`src/rtl/prog_loader.sv`:
```
`default_nettype none
// ============================================================================
// Module   : prog_loader
// Purpose  : Streams program bytes into instruction memory with a checksum.
// Revision : 1.0
// ============================================================================
module prog_loader #(
  parameter int       WRAP_OK  = 1,
  parameter bit [7:0] CHK_INIT = 8'h00
) (
  input  logic       clk_i,
  input  logic       rst_ni,
  input  logic       start_i,
  input  logic [7:0] base_addr_i,
  input  logic [7:0] length_i,
  input  logic       abort_i,
  input  logic       in_valid_i,
  input  logic [7:0] in_data_i,
  output logic       in_ready_o,
  output logic       mem_we_o,
  output logic [7:0] mem_waddr_o,
  output logic [7:0] mem_din_o,
  output logic       busy_o,
  output logic       done_o,
  output logic       err_o,
  output logic [7:0] checksum_o
);

  typedef enum logic [1:0] {
    IDLE = 2'd0,
    LOAD = 2'd1,
    DONE = 2'd2,
    ERR  = 2'd3
  } state_t;

  state_t     state_q, state_d;
  logic [7:0] addr_q, addr_d;
  logic [7:0] rem_q, rem_d;
  logic [7:0] chk_q, chk_d;
  logic       we_q, we_d;
  logic [7:0] waddr_q, waddr_d;
  logic [7:0] din_q, din_d;

  logic       w_accept;
  logic [8:0] w_end;
  logic       w_overflow;
  logic       w_ready;

  // Ready depends on state and count only, never on in_valid.
  assign w_ready    = (state_q == LOAD) && (rem_q != 8'd0);
  assign w_accept   = w_ready && in_valid_i && !abort_i;
  assign w_end      = {1'b0, base_addr_i} + {1'b0, length_i};
  assign w_overflow = (WRAP_OK == 0) && (w_end > 9'd256);

  always_comb begin
    state_d = state_q;
    addr_d  = addr_q;
    rem_d   = rem_q;
    chk_d   = chk_q;
    we_d    = 1'b0;
    waddr_d = waddr_q;
    din_d   = din_q;
    case (state_q)
      LOAD: begin
        if (abort_i) begin
          state_d = ERR;
        end else if (w_accept) begin
          we_d    = 1'b1;
          waddr_d = addr_q;
          din_d   = in_data_i;
          addr_d  = addr_q + 8'd1;
          rem_d   = rem_q - 8'd1;
          chk_d   = chk_q + in_data_i;
          if (rem_q == 8'd1) begin
            state_d = DONE;
          end
        end
      end
      default: begin
        // IDLE, DONE and ERR all accept a new request; a rejected one
        // leaves the checksum of the previous load visible.
        if (start_i) begin
          if (length_i[0] || w_overflow) begin
            state_d = ERR;
          end else if (length_i == 8'd0) begin
            state_d = DONE;
            chk_d   = CHK_INIT;
            rem_d   = 8'd0;
            addr_d  = base_addr_i;
          end else begin
            state_d = LOAD;
            addr_d  = base_addr_i;
            rem_d   = length_i;
            chk_d   = CHK_INIT;
          end
        end else if (state_q == DONE) begin
          state_d = IDLE;
        end
      end
    endcase
  end

  always_ff @(posedge clk_i or negedge rst_ni) begin
    if (!rst_ni) begin
      state_q <= IDLE;
      addr_q  <= 8'd0;
      rem_q   <= 8'd0;
      chk_q   <= CHK_INIT;
      we_q    <= 1'b0;
      waddr_q <= 8'd0;
      din_q   <= 8'd0;
    end else begin
      state_q <= state_d;
      addr_q  <= addr_d;
      rem_q   <= rem_d;
      chk_q   <= chk_d;
      we_q    <= we_d;
      waddr_q <= waddr_d;
      din_q   <= din_d;
    end
  end

  assign in_ready_o  = w_ready;
  assign mem_we_o    = we_q;
  assign mem_waddr_o = waddr_q;
  assign mem_din_o   = din_q;
  assign busy_o      = (state_q == LOAD);
  assign done_o      = (state_q == DONE);
  assign err_o       = (state_q == ERR);
  assign checksum_o  = chk_q;

endmodule
`default_nettype wire
```
`config.mk`:
```
export PLATFORM = asap7
export DESIGN_NAME = prog_loader
export DESIGN_NICKNAME = d
export VERILOG_FILES = /design/src/rtl/prog_loader.sv
export SDC_FILE = /design/constraint.sdc
export NUM_CORES = 1
export LEC_CHECK = 0
export ABC_AREA = 1
export BUFFER_PORTS_ARGS = -buffer_cell BUFx2_ASAP7_75t_R
export CAP_MARGIN = 20
export CORE_AREA = 1.2 1.2 12.3 12.5
export CORNER = TC
export CTS_BUF_LIST = BUFx16f_ASAP7_75t_R
export DETAILED_ROUTE_END_ITERATION = 10
export DIE_AREA = 0 0 13.5 13.7
export GPL_ROUTABILITY_DRIVEN = 0
export SLEW_MARGIN = 20
export SYNTH_ARGS = -nofsm -noshare
export SYNTH_HDL_FRONTEND = slang
export SYNTH_SLANG_ARGS = --single-unit
```
`constraint.sdc`:
```
# times in ps, capacitances in fF
create_clock -name clk_i -period 380 [get_ports clk_i]
set_clock_uncertainty 5 [all_clocks]
set_input_delay 38 -clock clk_i [delete_from_list [all_inputs] [get_ports clk_i]]
set_output_delay 38 -clock clk_i [all_outputs]
set_load 0.5 [all_outputs]
```
* Word-level counts from Yosys, hierarchy flattened
Index checks and enable logic that the tools add are counted.
Operators by class: $add $sub $neg 3, equality and inequality tests 9, multiplexer cells 27, bitwise logic cells 1, reductions and logical operators 11
Operator list (number):
- $mux W8 | 16
- $mux W2 | 8
- $add A8 B1 Y8 const B | 1
- $add A8 B8 Y8 | 1
- $eq A8 B1 Y1 const B | 1
- $logic_not A8 Y1 | 1
- $reduce_bool A8 Y1 | 1
- $sub A8 B1 Y8 const B | 1
- $ne A3 B2 Y1 const B | 2
- $reduce_and A3 Y1 | 2
- $eq A2 B2 Y1 const B | 2
- $ne A2 B1 Y1 const B | 2
- $reduce_and A4 Y1 | 1
- $logic_and A1 B1 Y1 | 3
- $mux W1 | 3
- $reduce_bool A3 Y1 | 1
- $eq A2 B1 Y1 const B | 1
- $ne A2 B2 Y1 const B | 1
- $reduce_bool A2 Y1 | 1
- $logic_not A1 Y1 | 1
- $not A1 Y1 | 1
Word-level totals: flip-flop bits (word level) 43, input port bits 29, output and inout port bits 29, logic and storage cells 58

* Depth between registers and ports, before layout
Gate-level depths: netlist of run 1.
depth after elaboration 7, gate-level depth with buffers 9, gate-level depth less buffers 9

* Worst setup path before layout of run 1
Ideal clock, no wire load.
path kind register to register, start register rem_q[2], end register rem_q[3], setup time 28.4 ps, arrival 257.0 ps, required time 346.6 ps, setup slack 89.7 ps, stages on the path, launching flop included 10, buffers on the path 2, clock period less this slack 290.3 ps, path through DFFASRHQNx1 -> NAND2x1 -> NOR2x2 -> AOI21x1 -> NAND3x2 -> AOI21x1 -> BUFx6f -> BUFx12f -> NAND2x2 -> OAI21x1
Between the ends: word-level cells in the longest chain between the ends 6, elaborated cells between the ends (all ways) 10, those cells by class add/sub: 1; eq/ne: 1; mux: 3; reduce/logical: 5
RTL lines:
- start, declared | RTL line 38 | logic [7:0] rem_q, rem_d;
- start signal, assigned | RTL line 115 | rem_q <= rem_d;
- $reduce_bool A8 Y1 | RTL line 50 | assign w_ready = (state_q == LOAD) && (rem_q != 8'd0);
- $logic_and A1 B1 Y1 | RTL line 50
- via in_ready_o | RTL line 19 | output logic in_ready_o,
- $logic_and A1 B1 Y1 (2 in series) | RTL line 51 | assign w_accept = w_ready && in_valid_i && !abort_i;
- $ne A2 B1 Y1 (no source line)
- $reduce_and A4 Y1 (no source line)
The timed path passes the listed nets, and every way through them passes these cells. The select of a mux whose other input is x is not followed. A chain may end at the register's enable or synchronous reset.

* Worst setup path after layout of run 1
start register state_q[0], end output port busy_o
Between the ends: word-level cells in the longest chain between the ends 1
RTL lines:
- start, declared | RTL line 36 | state_t state_q, state_d;
- start signal, assigned | RTL line 113 | state_q <= state_d;
- $eq A2 B1 Y1 | RTL line 127 | assign busy_o = (state_q == LOAD);
- end, declared | RTL line 23 | output logic busy_o,
Every way passes these cells.

==> out/qor.log, run 1 <==
qor: outcome.outcome finished, final reports clean
qor: min_path.startpoint_of_the_lowest_slack_hold_path in_data_i[7]
qor: min_path.worstHoldPathCells 2
qor: clocking.number_of_hold_buffers_added_after_cts 0
qor: power.ir_drop 6.58 mV
qor: clocking.cts_buffers 5
qor: timing.period_needed 343 ps
qor: power.power_frac_clock 16.7%
qor: power.netSwitchingFraction 41.4%
qor: timing.tightestPinTransition 202 ps
qor: worst_setup_path.cp_cell_sequence INVx1, NAND2x2, BUFx6f, INVx1, BUFx2
qor: die.floorplan.io_pins 58
qor: timing.maxSlewViolCount 0
qor: worst_setup_path.worst_ep_arrival_time 300 ps
qor: power.power.net_switching 0.368 mW
qor: drt.vias 2881
qor: power.leakage_dissipation 33.7 nW
qor: worst_setup_path.setup.worst_path.start state_q[0]$_DFFE_PN0P_
qor: layout.multiInputGateArea 21.9 µm²
qor: drt.post_route_m2_wirelength 333 µm
qor: synth.synth_area_per_inst 0.132 µm²
qor: clocking.cts_max_path_buffers 2
qor: die.design.die.area 185 µm²
qor: worst_setup_path.r2r_cells 6
qor: global_route.global_route.usage.total 5.42%
qor: layout.mostFrequentLayoutCell INVx1_ASAP7_75t_R
qor: synth.ys_ff_latch 43
qor: layout.n_antenna_cell 0
qor: placed_design.placedInstanceArea 49.6 µm²
qor: timing.slew-limit-headroom 36.8%
qor: worst_setup_path.worst_setup_path_end_kind output port
qor: power.finalPower 0.889 mW
qor: layout.layout.area.seq 16.3 µm²
qor: timing.totalNegativeSetupSlack 0 ps
qor: die.fp.dieW 13.5 µm
qor: worst_setup_path.worst_path_most_repeated_cell INVx1_ASAP7_75t_R
qor: clocking.clkSlewWorstSetupHoldPaths 12 ps
qor: die.initial_utilization 34.5%
qor: placed_design.placement.io_buffers 57
qor: layout.final_util 42.1%
qor: timing.rsz0062_at_grt false
qor: clocking.cts_sinks 43
qor: placed_design.place_hpwl 619 µm
qor: power.powerDensity 17300 nW/µm²
qor: run.maxCapViolations 0
qor: drt.antenna_left 0
qor: synth.syn-instance-count 319
qor: drt.detail_route.first_pass.iterations 3
qor: worst_setup_path.crit_required 337 ps
qor: global_route.global_route.overflow_total 0
qor: timing.report.final.setup_viol 0
qor: drt.drtIter0Drc 31
qor: layout.layout.cells.most_common_list 59 x INVx1_ASAP7_75t_R, 57 x BUFx2_ASAP7_75t_R, 43 x DFFASRHQNx1_ASAP7_75t_R, 43 x TIEHIx1_ASAP7_75t_R, 37 x AO21x1_ASAP7_75t_R
qor: worst_setup_path.type_of_element_launching_the_critical_path flip-flop
qor: power.power_frac_seq 31.3%
qor: timing.layout_worst_path_cycle_share 90.2%
qor: power.power.internal 0.520 mW
qor: global_route.first_global_vias 2685
qor: layout.layout.cell_area.non_filler 51.4 µm²
qor: clocking.cts.root.buffer_cell BUFx16f_ASAP7_75t_R
qor: die.die_h 13.7 µm
qor: worst_setup_path.ff2ff_setup_slack 43 ps
qor: global_route.global_route_wire_length_before_repair 1310 µm
qor: layout.syn2layout_area_growth 22.1%
qor: layout.post_route_cells_drive_above_1_share 26.7%
qor: timing.fin_ws 37.4 ps
qor: worst_setup_path.crit_path_max_fanout 13
qor: worst_setup_path.cpMaxStageDelayCell DFFASRHQNx1_ASAP7_75t_R
qor: timing.clock.fmax 2920 MHz
qor: clocking.cts.repair_timing.setup_buffer_count 0
qor: drt.via_density_per_instance 5.75
qor: clocking.clock_tree.htree_level_count 2
qor: placed_design.dpl_worst_slack 38.3 ps
qor: worst_setup_path.crit_type flip-flop to output port
qor: synth.synth_warnings 1
qor: drt.routedWlPerCell 1.60 µm
qor: layout.n_fill_cell 653
qor: synth.synth-seq-area-share 38.8%
qor: worst_setup_path.critical_path.reg2reg.startpoint state_q[1]$_DFFE_PN0P_
qor: drt.count_of_unresolved_drc_violations_after_routing 0
qor: timing.report.final.hold_viol_count 0
qor: die.coreArea 122 µm²
qor: drt.m4RoutedLength 72 µm
qor: layout.final_net_count 448
qor: clocking.post_cts_resize_count 0
qor: clocking.clkLatencyLatePin 41 ps
qor: die.cell_rows 41
qor: power.power.share.combinational 51.9%
qor: worst_setup_path.cpPeakStageDelay 66 ps
qor: synth.mappedNetlistArea 42.1 µm²
qor: synth.netlist-cell-type-count 31
qor: worst_setup_path.critical_path.reg2reg.endpoint mem_waddr_o[6]$_DFFE_PN0P_
qor: drt.route.m3.wl 375 µm
qor: global_route.grt_max_degree 44
qor: clocking.cts_tree done
qor: min_path.hold-path-endpoint mem_din_o[7]$_DFFE_PN0P_
qor: drt.wirelength 802 µm
qor: min_path.holdCritPathClass primary input to flip-flop
==> metrics by stage <==
step,hold WS [ps],std cells
after floorplan,11.8,361
after global placement,57.6,493
after detailed placement,57.8,493
after CTS,17.1,501
after global routing,16.6,501
final,17.4,501
==> flip-flops by register name, summed over array words and instances (netlist names) <==
| name | flops |
|---|---|
| state_q | 2 |
| mem_din_o | 8 |
| rem_q | 8 |
| addr_q | 8 |
| checksum_o | 8 |
| mem_we_o | 1 |
| mem_waddr_o | 8 |
==> worst max path at each step <==
stage	slack, ps	to	cells after the start
5_1_grt	24	mem_din_o[6]$_DFFE_PN0P_	7
4_1_cts	37	busy_o	5
3_3_place_gp	45	addr_q[5]$_DFFE_PN0P_	8
2_1_floorplan	90	rem_q[3]$_DFFE_PN0P_	9
3_5_place_dp	38	addr_q[5]$_DFFE_PN0P_	8
6_report	37	busy_o	5
==> power by group through the flow <==
stage	Sequential, mW	Combinational [mW]	Clock [mW]
2_1_floorplan	0.271	0.397	0
4_1_cts	0.279	0.467	0.152
3_5_place_dp	0.280	0.466	0
3_3_place_gp	0.280	0.464	0
6_report	0.278	0.461	0.149
5_1_grt	0.284	0.491	0.156
==> routing by layer <==
metal	vias to the layer above	track usage, %	part of all wire [%]
M7	-	0	0
M6	0	0	0
M5	0	1.55	2.6
M4	28	2.13	9.0
M3	128	10.2	47
M2	1580	12.8	42
M1	1145	-	-
==> layout make-up <==
class                   instances  area share (%)
clock inverters                 3           0.369
flip-flops and latches         43            31.7
well taps                      82            4.65
multi-input cells             205            42.5
repair buffers                 61            8.88
tie cells                      43            3.66
inverters                      59            5.05
clock buffers                   5            3.12
==> cells in the mapped netlist, drive strengths merged <==
library cell	number	area, µm²
OA21	5	0.510
TIEHI	1	0.0437
DFFASRHQN	43	16.3
NAND2	44	4.32
BUF	11	1.27
AOI22	2	0.292
AND2	11	0.962
NOR2	36	3.21
OAI21	26	3.03
OR4	1	0.102
AND4	2	0.204
AND3	3	0.262
AO21	37	3.24
FA	1	0.204
XOR2	11	1.76
NOR3	2	0.321
AOI21	8	0.933
MAJ	1	0.131
XNOR2	5	0.802
NAND3	3	0.612
OR3	1	0.0875
INV	59	2.60
OAI22	6	0.875
==> critical path, delay by kind of cell, from the launching register on <==
| family | cells | cell delay, ps |
|---|---|---|
| simple gates | 1 | 32 |
| buf+inv | 4 | 152 |
| flops | 1 | 66 |
==> kinds of logic after synthesis <==
family	synth area share [%]
AOI/OAI and AO/OA	21.1
xor gates and xnor gates	6.10
adders and majority gates	0.797
buffers and inverters	9.19
DFF	38.8
other	0.104
and+or+nand+nor	24.0
Note: power is estimated with default switching activity, not from simulation.
==> run 2, diff against run 1 <==
clock period = 310 ps   (was 380 ps; I/O delays follow)
==> run 2 against run 1 <==
Compared with the run above: power up 27%; critical endpoint is now mem_waddr_o[5]$_DFFE_PN0P_; register-to-register slack worse by 29 ps; sequential share of layout area down 0.82 points; flip-flop and latch count unchanged.
==> out/qor.log, run 2 (same netlist as run 1, synthesis figures left out) <==
qor: power.ir_drop 8.21 mV
qor: worst_setup_path.crit_type flip-flop to flip-flop
qor: worst_setup_path.type_of_element_launching_the_critical_path flip-flop
qor: timing.maxSlewViolCount 0
qor: layout.layout.cells.most_common_list 58 x INVx1_ASAP7_75t_R, 57 x BUFx2_ASAP7_75t_R, 43 x DFFASRHQNx1_ASAP7_75t_R, 43 x TIEHIx1_ASAP7_75t_R, 37 x AO21x1_ASAP7_75t_R
qor: clocking.number_of_hold_buffers_added_after_cts 0
qor: layout.mostFrequentLayoutCell INVx1_ASAP7_75t_R
qor: placed_design.dpl_worst_slack 8.30 ps
qor: global_route.global_route.usage.total 5.51%
qor: timing.slew-limit-headroom 37.7%
qor: drt.vias 2886
qor: die.design.die.area 185 µm²
qor: drt.drtIter0Drc 48
qor: global_route.global_route_wire_length_before_repair 1350 µm
qor: drt.count_of_unresolved_drc_violations_after_routing 0
qor: layout.final_net_count 461
qor: drt.detail_route.first_pass.iterations 2
qor: die.fp.dieW 13.5 µm
qor: timing.totalNegativeSetupSlack 0 ps
qor: timing.layout_worst_path_cycle_share 95.5%
qor: clocking.clkLatencyLatePin 41 ps
qor: timing.fin_ws 13.8 ps
qor: clocking.clkSlewWorstSetupHoldPaths 11 ps
qor: die.floorplan.io_pins 58
qor: timing.tightestPinTransition 199 ps
qor: power.power_frac_seq 28.8%
qor: worst_setup_path.worst_setup_path_end_kind flip-flop
qor: die.cell_rows 41
qor: clocking.cts.root.buffer_cell BUFx16f_ASAP7_75t_R
qor: drt.via_density_per_instance 5.61
qor: timing.period_needed 296 ps
qor: global_route.grt_max_degree 44
qor: power.powerDensity 21400 nW/µm²
qor: placed_design.place_hpwl 633 µm
qor: power.power.net_switching 0.459 mW
qor: timing.rsz0062_at_grt false
qor: clocking.clock_tree.htree_level_count 2
qor: worst_setup_path.crit_path_max_fanout 20
qor: clocking.cts_tree done
qor: global_route.global_route.overflow_total 0
qor: clocking.cts_max_path_buffers 2
qor: power.power_frac_clock 16.2%
qor: power.power.share.combinational 55.0%
qor: run.maxCapViolations 0
qor: timing.report.final.hold_viol_count 0
qor: clocking.cts_sinks 43
qor: die.coreArea 122 µm²
qor: die.die_h 13.7 µm
qor: global_route.first_global_vias 2805
qor: worst_setup_path.crit_required 327 ps
qor: worst_setup_path.worst_ep_arrival_time 314 ps
qor: clocking.cts_buffers 5
qor: min_path.holdCritPathClass primary input to flip-flop
qor: layout.post_route_cells_drive_above_1_share 29.2%
qor: layout.n_antenna_cell 0
qor: timing.report.final.setup_viol 0
qor: die.initial_utilization 34.5%
qor: placed_design.placement.io_buffers 57
qor: drt.antenna_left 0
qor: outcome.outcome finished, final reports clean
qor: layout.syn2layout_area_growth 25.4%
qor: drt.routedWlPerCell 1.59 µm
qor: power.leakage_dissipation 36.0 nW
qor: timing.clock.fmax 3380 MHz
qor: power.netSwitchingFraction 40.8%
qor: power.power.internal 0.667 mW
qor: drt.wirelength 815 µm
-- run 2: per-stage QoR --
stage | instances | utilization (%) | power (mW) | hold WS (ps) | cell area (µm²)
after global routing | 514 | 43.2 | 1.18 | 10.7 | 52.7
after detailed placement | 504 | 41.6 | 0.946 | 54.7 | 50.7
final | 514 | 43.2 | 1.13 | 10.9 | 52.7
after global placement | 504 | 41.6 | 0.941 | 53.8 | 50.7
after CTS | 512 | 43.1 | 1.13 | 9.79 | 52.5
after floorplan | 361 | - | 0.819 | 4.84 | 43.9
-- run 2: final timing paths --
kind | start | to | slack, ps | depth (start not counted)
max | rem_q[0]$_DFFE_PN0P_ | mem_waddr_o[5]$_DFFE_PN0P_ | 14 | 8
min | in_data_i[7] | mem_din_o[7]$_DFFE_PN0P_ | 11 | 2
max reg2reg | rem_q[0]$_DFFE_PN0P_ | mem_waddr_o[5]$_DFFE_PN0P_ | 14 | 8
min reg2reg | addr_q[2]$_DFFE_PN0P_ | addr_q[2]$_DFFE_PN0P_ | 58 | 1
max in group asynchronous | rst_ni | mem_waddr_o[0]$_DFFE_PN0P_ | 237 | 1
min in group asynchronous | rst_ni | mem_din_o[5]$_DFFE_PN0P_ | 22 | 1
-- run 2: layout make-up --
cell class / instances / area, µm²
clock inverters: 3 / 0.190
repair buffers: 74 / 5.90
clock buffers: 5 / 1.60
inverters: 59 / 2.61
tie cells: 43 / 1.88
multi-input cells: 205 / 21.9
fillers: 670 / 69.2
well taps: 82 / 2.39
flip-flops and latches: 43 / 16.3
-- run 2: what timing repair did --
| action | 4_1_cts | 5_1_grt |
|---|---|---|
| resized for setup | 0 | 2 |
| setup buffers | 0 | 2 |
| endpoints found under the setup margin | 0 | 10 |
| hold endpoints to repair | 0 | 0 |
-- run 2: metal layers --
metal  wire length [µm]  part of all wire [%]  global-route usage [%]  up-vias
M7                    0                     0                       0        -
M6                    0                     0                       0        0
M5                   21                   2.6                    1.46        0
M4                   67                   8.2                    2.09       26
M3                  382                    47                    10.4      107
M2                  343                    42                    13.1     1582
M1                    -                     -                       -     1171
-- run 2: power groups by stage --
stage / sequential (mW) / clock (mW) / combinational, mW
2_1_floorplan: 0.332 / 0 / 0.487
3_3_place_gp: 0.326 / 0 / 0.614
3_5_place_dp: 0.328 / 0 / 0.617
4_1_cts: 0.325 / 0.185 / 0.620
5_1_grt: 0.330 / 0.190 / 0.657
6_report: 0.324 / 0.183 / 0.619
-- run 2: critical path: stages, from the launching register on --
cell                     delay (ps)
DFFASRHQNx1_ASAP7_75t_R          72
NAND2x2_ASAP7_75t_R              28
NOR2x2_ASAP7_75t_R               23
AOI21x1_ASAP7_75t_R              34
NAND3x2_ASAP7_75t_R              17
BUFx6f_ASAP7_75t_R               30
BUFx6f_ASAP7_75t_R               32
NOR2x1_ASAP7_75t_R               12
AO21x1_ASAP7_75t_R               16
==> run 3, diff against run 2 <==
CORE_AREA = 1.2 1.2 14 11   (was 1.2 1.2 12.3 12.5)
DIE_AREA = 0 0 15.2 12.2   (was 0 0 13.5 13.7)
==> run 3 against run 2 <==
Compared with the run above: count of clock-buffer cells in the layout is the same; first-iteration DRC count is 65% higher; sequential share of layout area is 0.46 points higher.
==> out/qor.log, run 3 (same netlist as run 1, synthesis figures left out) <==
qor: layout.final_net_count 457
qor: die.floorplan.io_pins 58
qor: global_route.gr-max-usage-layer M2
qor: timing.layout_worst_path_cycle_share 94.3%
qor: placed_design.placement.io_buffers 57
qor: power.finalPower 1.12 mW
qor: timing.slew-limit-headroom 38.8%
qor: timing.clock.fmax 3420 MHz
qor: clocking.post_cts_resize_count 0
qor: clocking.cts.repair_timing.setup_buffer_count 0
qor: global_route.groute.layer.m4.usage 2.11%
qor: clocking.cts_buffers 5
qor: timing.tightestPinTransition 196 ps
qor: power.power_frac_clock 16.3%
qor: layout.syn2layout_area_growth 23.5%
qor: die.cell_rows 35
qor: die.die_h 12.2 µm
qor: worst_setup_path.cp_cell_sequence NAND2x2, NOR2x2, AOI21x1, NAND2x1, OAI21x1, NAND2x2, NAND2x1, OAI21x1
qor: power.ir_drop 4.05 mV
qor: worst_setup_path.crit_required 340 ps
qor: power.power.net_switching 0.458 mW
qor: clocking.clock_tree.htree_level_count 2
qor: drt.detail_route.first_pass.iterations 2
qor: clocking.clkSlewWorstSetupHoldPaths 11 ps
qor: min_path.holdCritPathClass primary input to flip-flop
qor: clocking.clkLatencyLatePin 41 ps
qor: drt.wirelength 803 µm
qor: timing.period_needed 292 ps
qor: die.coreArea 120 µm²
qor: layout.layout.cells.most_common_list 57 x INVx1_ASAP7_75t_R, 57 x BUFx2_ASAP7_75t_R, 43 x DFFASRHQNx1_ASAP7_75t_R, 43 x TIEHIx1_ASAP7_75t_R, 37 x AO21x1_ASAP7_75t_R
qor: global_route.first_global_vias 2799
qor: drt.count_of_unresolved_drc_violations_after_routing 0
qor: layout.n_antenna_cell 0
qor: global_route.grtUsagem3 9.83%
qor: drt.via_density_per_instance 5.90
qor: power.netSwitchingFraction 41.0%
qor: die.fp.dieW 15.2 µm
qor: global_route.global_route.usage.m2 13.4%
qor: outcome.outcome finished, final reports clean
qor: timing.rsz0062_at_grt false
qor: timing.maxSlewViolCount 0
qor: clocking.cts.root.buffer_cell BUFx16f_ASAP7_75t_R
qor: power.power.internal 0.659 mW
qor: worst_setup_path.type_of_element_launching_the_critical_path flip-flop
qor: clocking.cts_max_path_buffers 2
qor: clocking.cts_tree done
qor: layout.post_route_cells_drive_above_1_share 28.7%
qor: worst_setup_path.worst_ep_arrival_time 322 ps
qor: global_route.global_route.usage.total 5.57%
qor: worst_setup_path.ff2ff_setup_slack 18 ps
qor: timing.hold_slack 9.87 ps
qor: placed_design.place_hpwl 626 µm
qor: drt.antenna_left 0
qor: global_route.grt_max_degree 44
qor: worst_setup_path.cpPeakStageDelay 73 ps
qor: power.power.share.combinational 54.4%
qor: clocking.cts_sinks 43
qor: drt.routedWlPerCell 1.61 µm
qor: timing.report.final.hold_viol_count 0
qor: timing.report.final.setup_viol 0
qor: timing.totalNegativeSetupSlack 0 ps
qor: drt.drtIter0Drc 79
qor: clocking.number_of_hold_buffers_added_after_cts 0
qor: die.design.die.area 185 µm²
qor: power.powerDensity 21500 nW/µm²
qor: layout.final_util 43.1%
qor: power.leakage_dissipation 35.2 nW
qor: global_route.global_route.overflow_total 0
qor: run.maxCapViolations 0
qor: worst_setup_path.worst_setup_path_end_kind flip-flop
qor: worst_setup_path.cpMaxStageDelayCell DFFASRHQNx1_ASAP7_75t_R
qor: drt.vias 2937
qor: worst_setup_path.crit_path_max_fanout 8
qor: power.power_frac_seq 29.3%
qor: die.initial_utilization 34.9%
qor: worst_setup_path.crit_type flip-flop to flip-flop
qor: global_route.global_route_wire_length_before_repair 1330 µm
==> run 3: cell types whose count changed in the layout (fill, tap and decap cells not counted), sizes merged <==
| cell | previous run | this run |
|---|---|---|
| BUF | 79 | 75 |
==> run 3: final timing paths <==
| kind | start | to | cells after the start |
|---|---|---|---|
| setup / recovery | rem_q[0]$_DFFE_PN0P_ | checksum_o[7]$_DFFE_PN0P_ | 8 |
| hold / removal | in_data_i[7] | mem_din_o[7]$_DFFE_PN0P_ | 2 |
| setup reg to reg | rem_q[0]$_DFFE_PN0P_ | checksum_o[7]$_DFFE_PN0P_ | 8 |
| hold reg to reg | addr_q[2]$_DFFE_PN0P_ | addr_q[2]$_DFFE_PN0P_ | 1 |
| max in group asynchronous | rst_ni | addr_q[2]$_DFFE_PN0P_ | 1 |
| min in group asynchronous | rst_ni | mem_din_o[6]$_DFFE_PN0P_ | 1 |
==> run 3: critical path, delay by kind of cell, from the launching register on <==
family | cells | cell delay [ps]
AND/OR/NAND/NOR | 5 | 128
flip-flops | 1 | 73
AO/OA/AOI/OAI | 3 | 77
==> run 3: power groups by stage <==
stage | Combinational (mW) | Clock [mW] | Sequential (mW)
4_1_cts | 0.614 | 0.184 | 0.328
3_3_place_gp | 0.608 | 0 | 0.329
3_5_place_dp | 0.612 | 0 | 0.330
6_report | 0.607 | 0.182 | 0.328
5_1_grt | 0.646 | 0.191 | 0.334
2_1_floorplan | 0.487 | 0 | 0.332
==> run 3: final cells by class <==
cell class	count	area, µm²
well taps	70	2.04
inverters	59	2.62
repair buffers	70	5.47
fillers	618	68.5
multi-input cells	205	21.9
tie cells	43	1.88
clock buffers	5	1.60
flip-flops and latches	43	16.3
clock inverters	3	0.190
==> run 3: per-stage QoR <==
| step | instances | setup WS [ps] | cell area [µm²] |
|---|---|---|---|
| 2_1_floorplan | 361 | 19.7 | 43.9 |
| 3_3_place_gp | 490 | 7.72 | 50.1 |
| 3_5_place_dp | 490 | 2.96 | 50.1 |
| 4_1_cts | 498 | 7.82 | 51.9 |
| 5_1_grt | 498 | 5.90 | 52.0 |
| 6_report | 498 | 17.6 | 52.0 |
==> run 3: routing by layer <==
layer | vias to the layer above | routed length (µm)
M1 | 1164 | -
M2 | 1599 | 349
M3 | 134 | 349
M4 | 40 | 64
M5 | 0 | 39
M6 | 0 | 0
M7 | - | 0
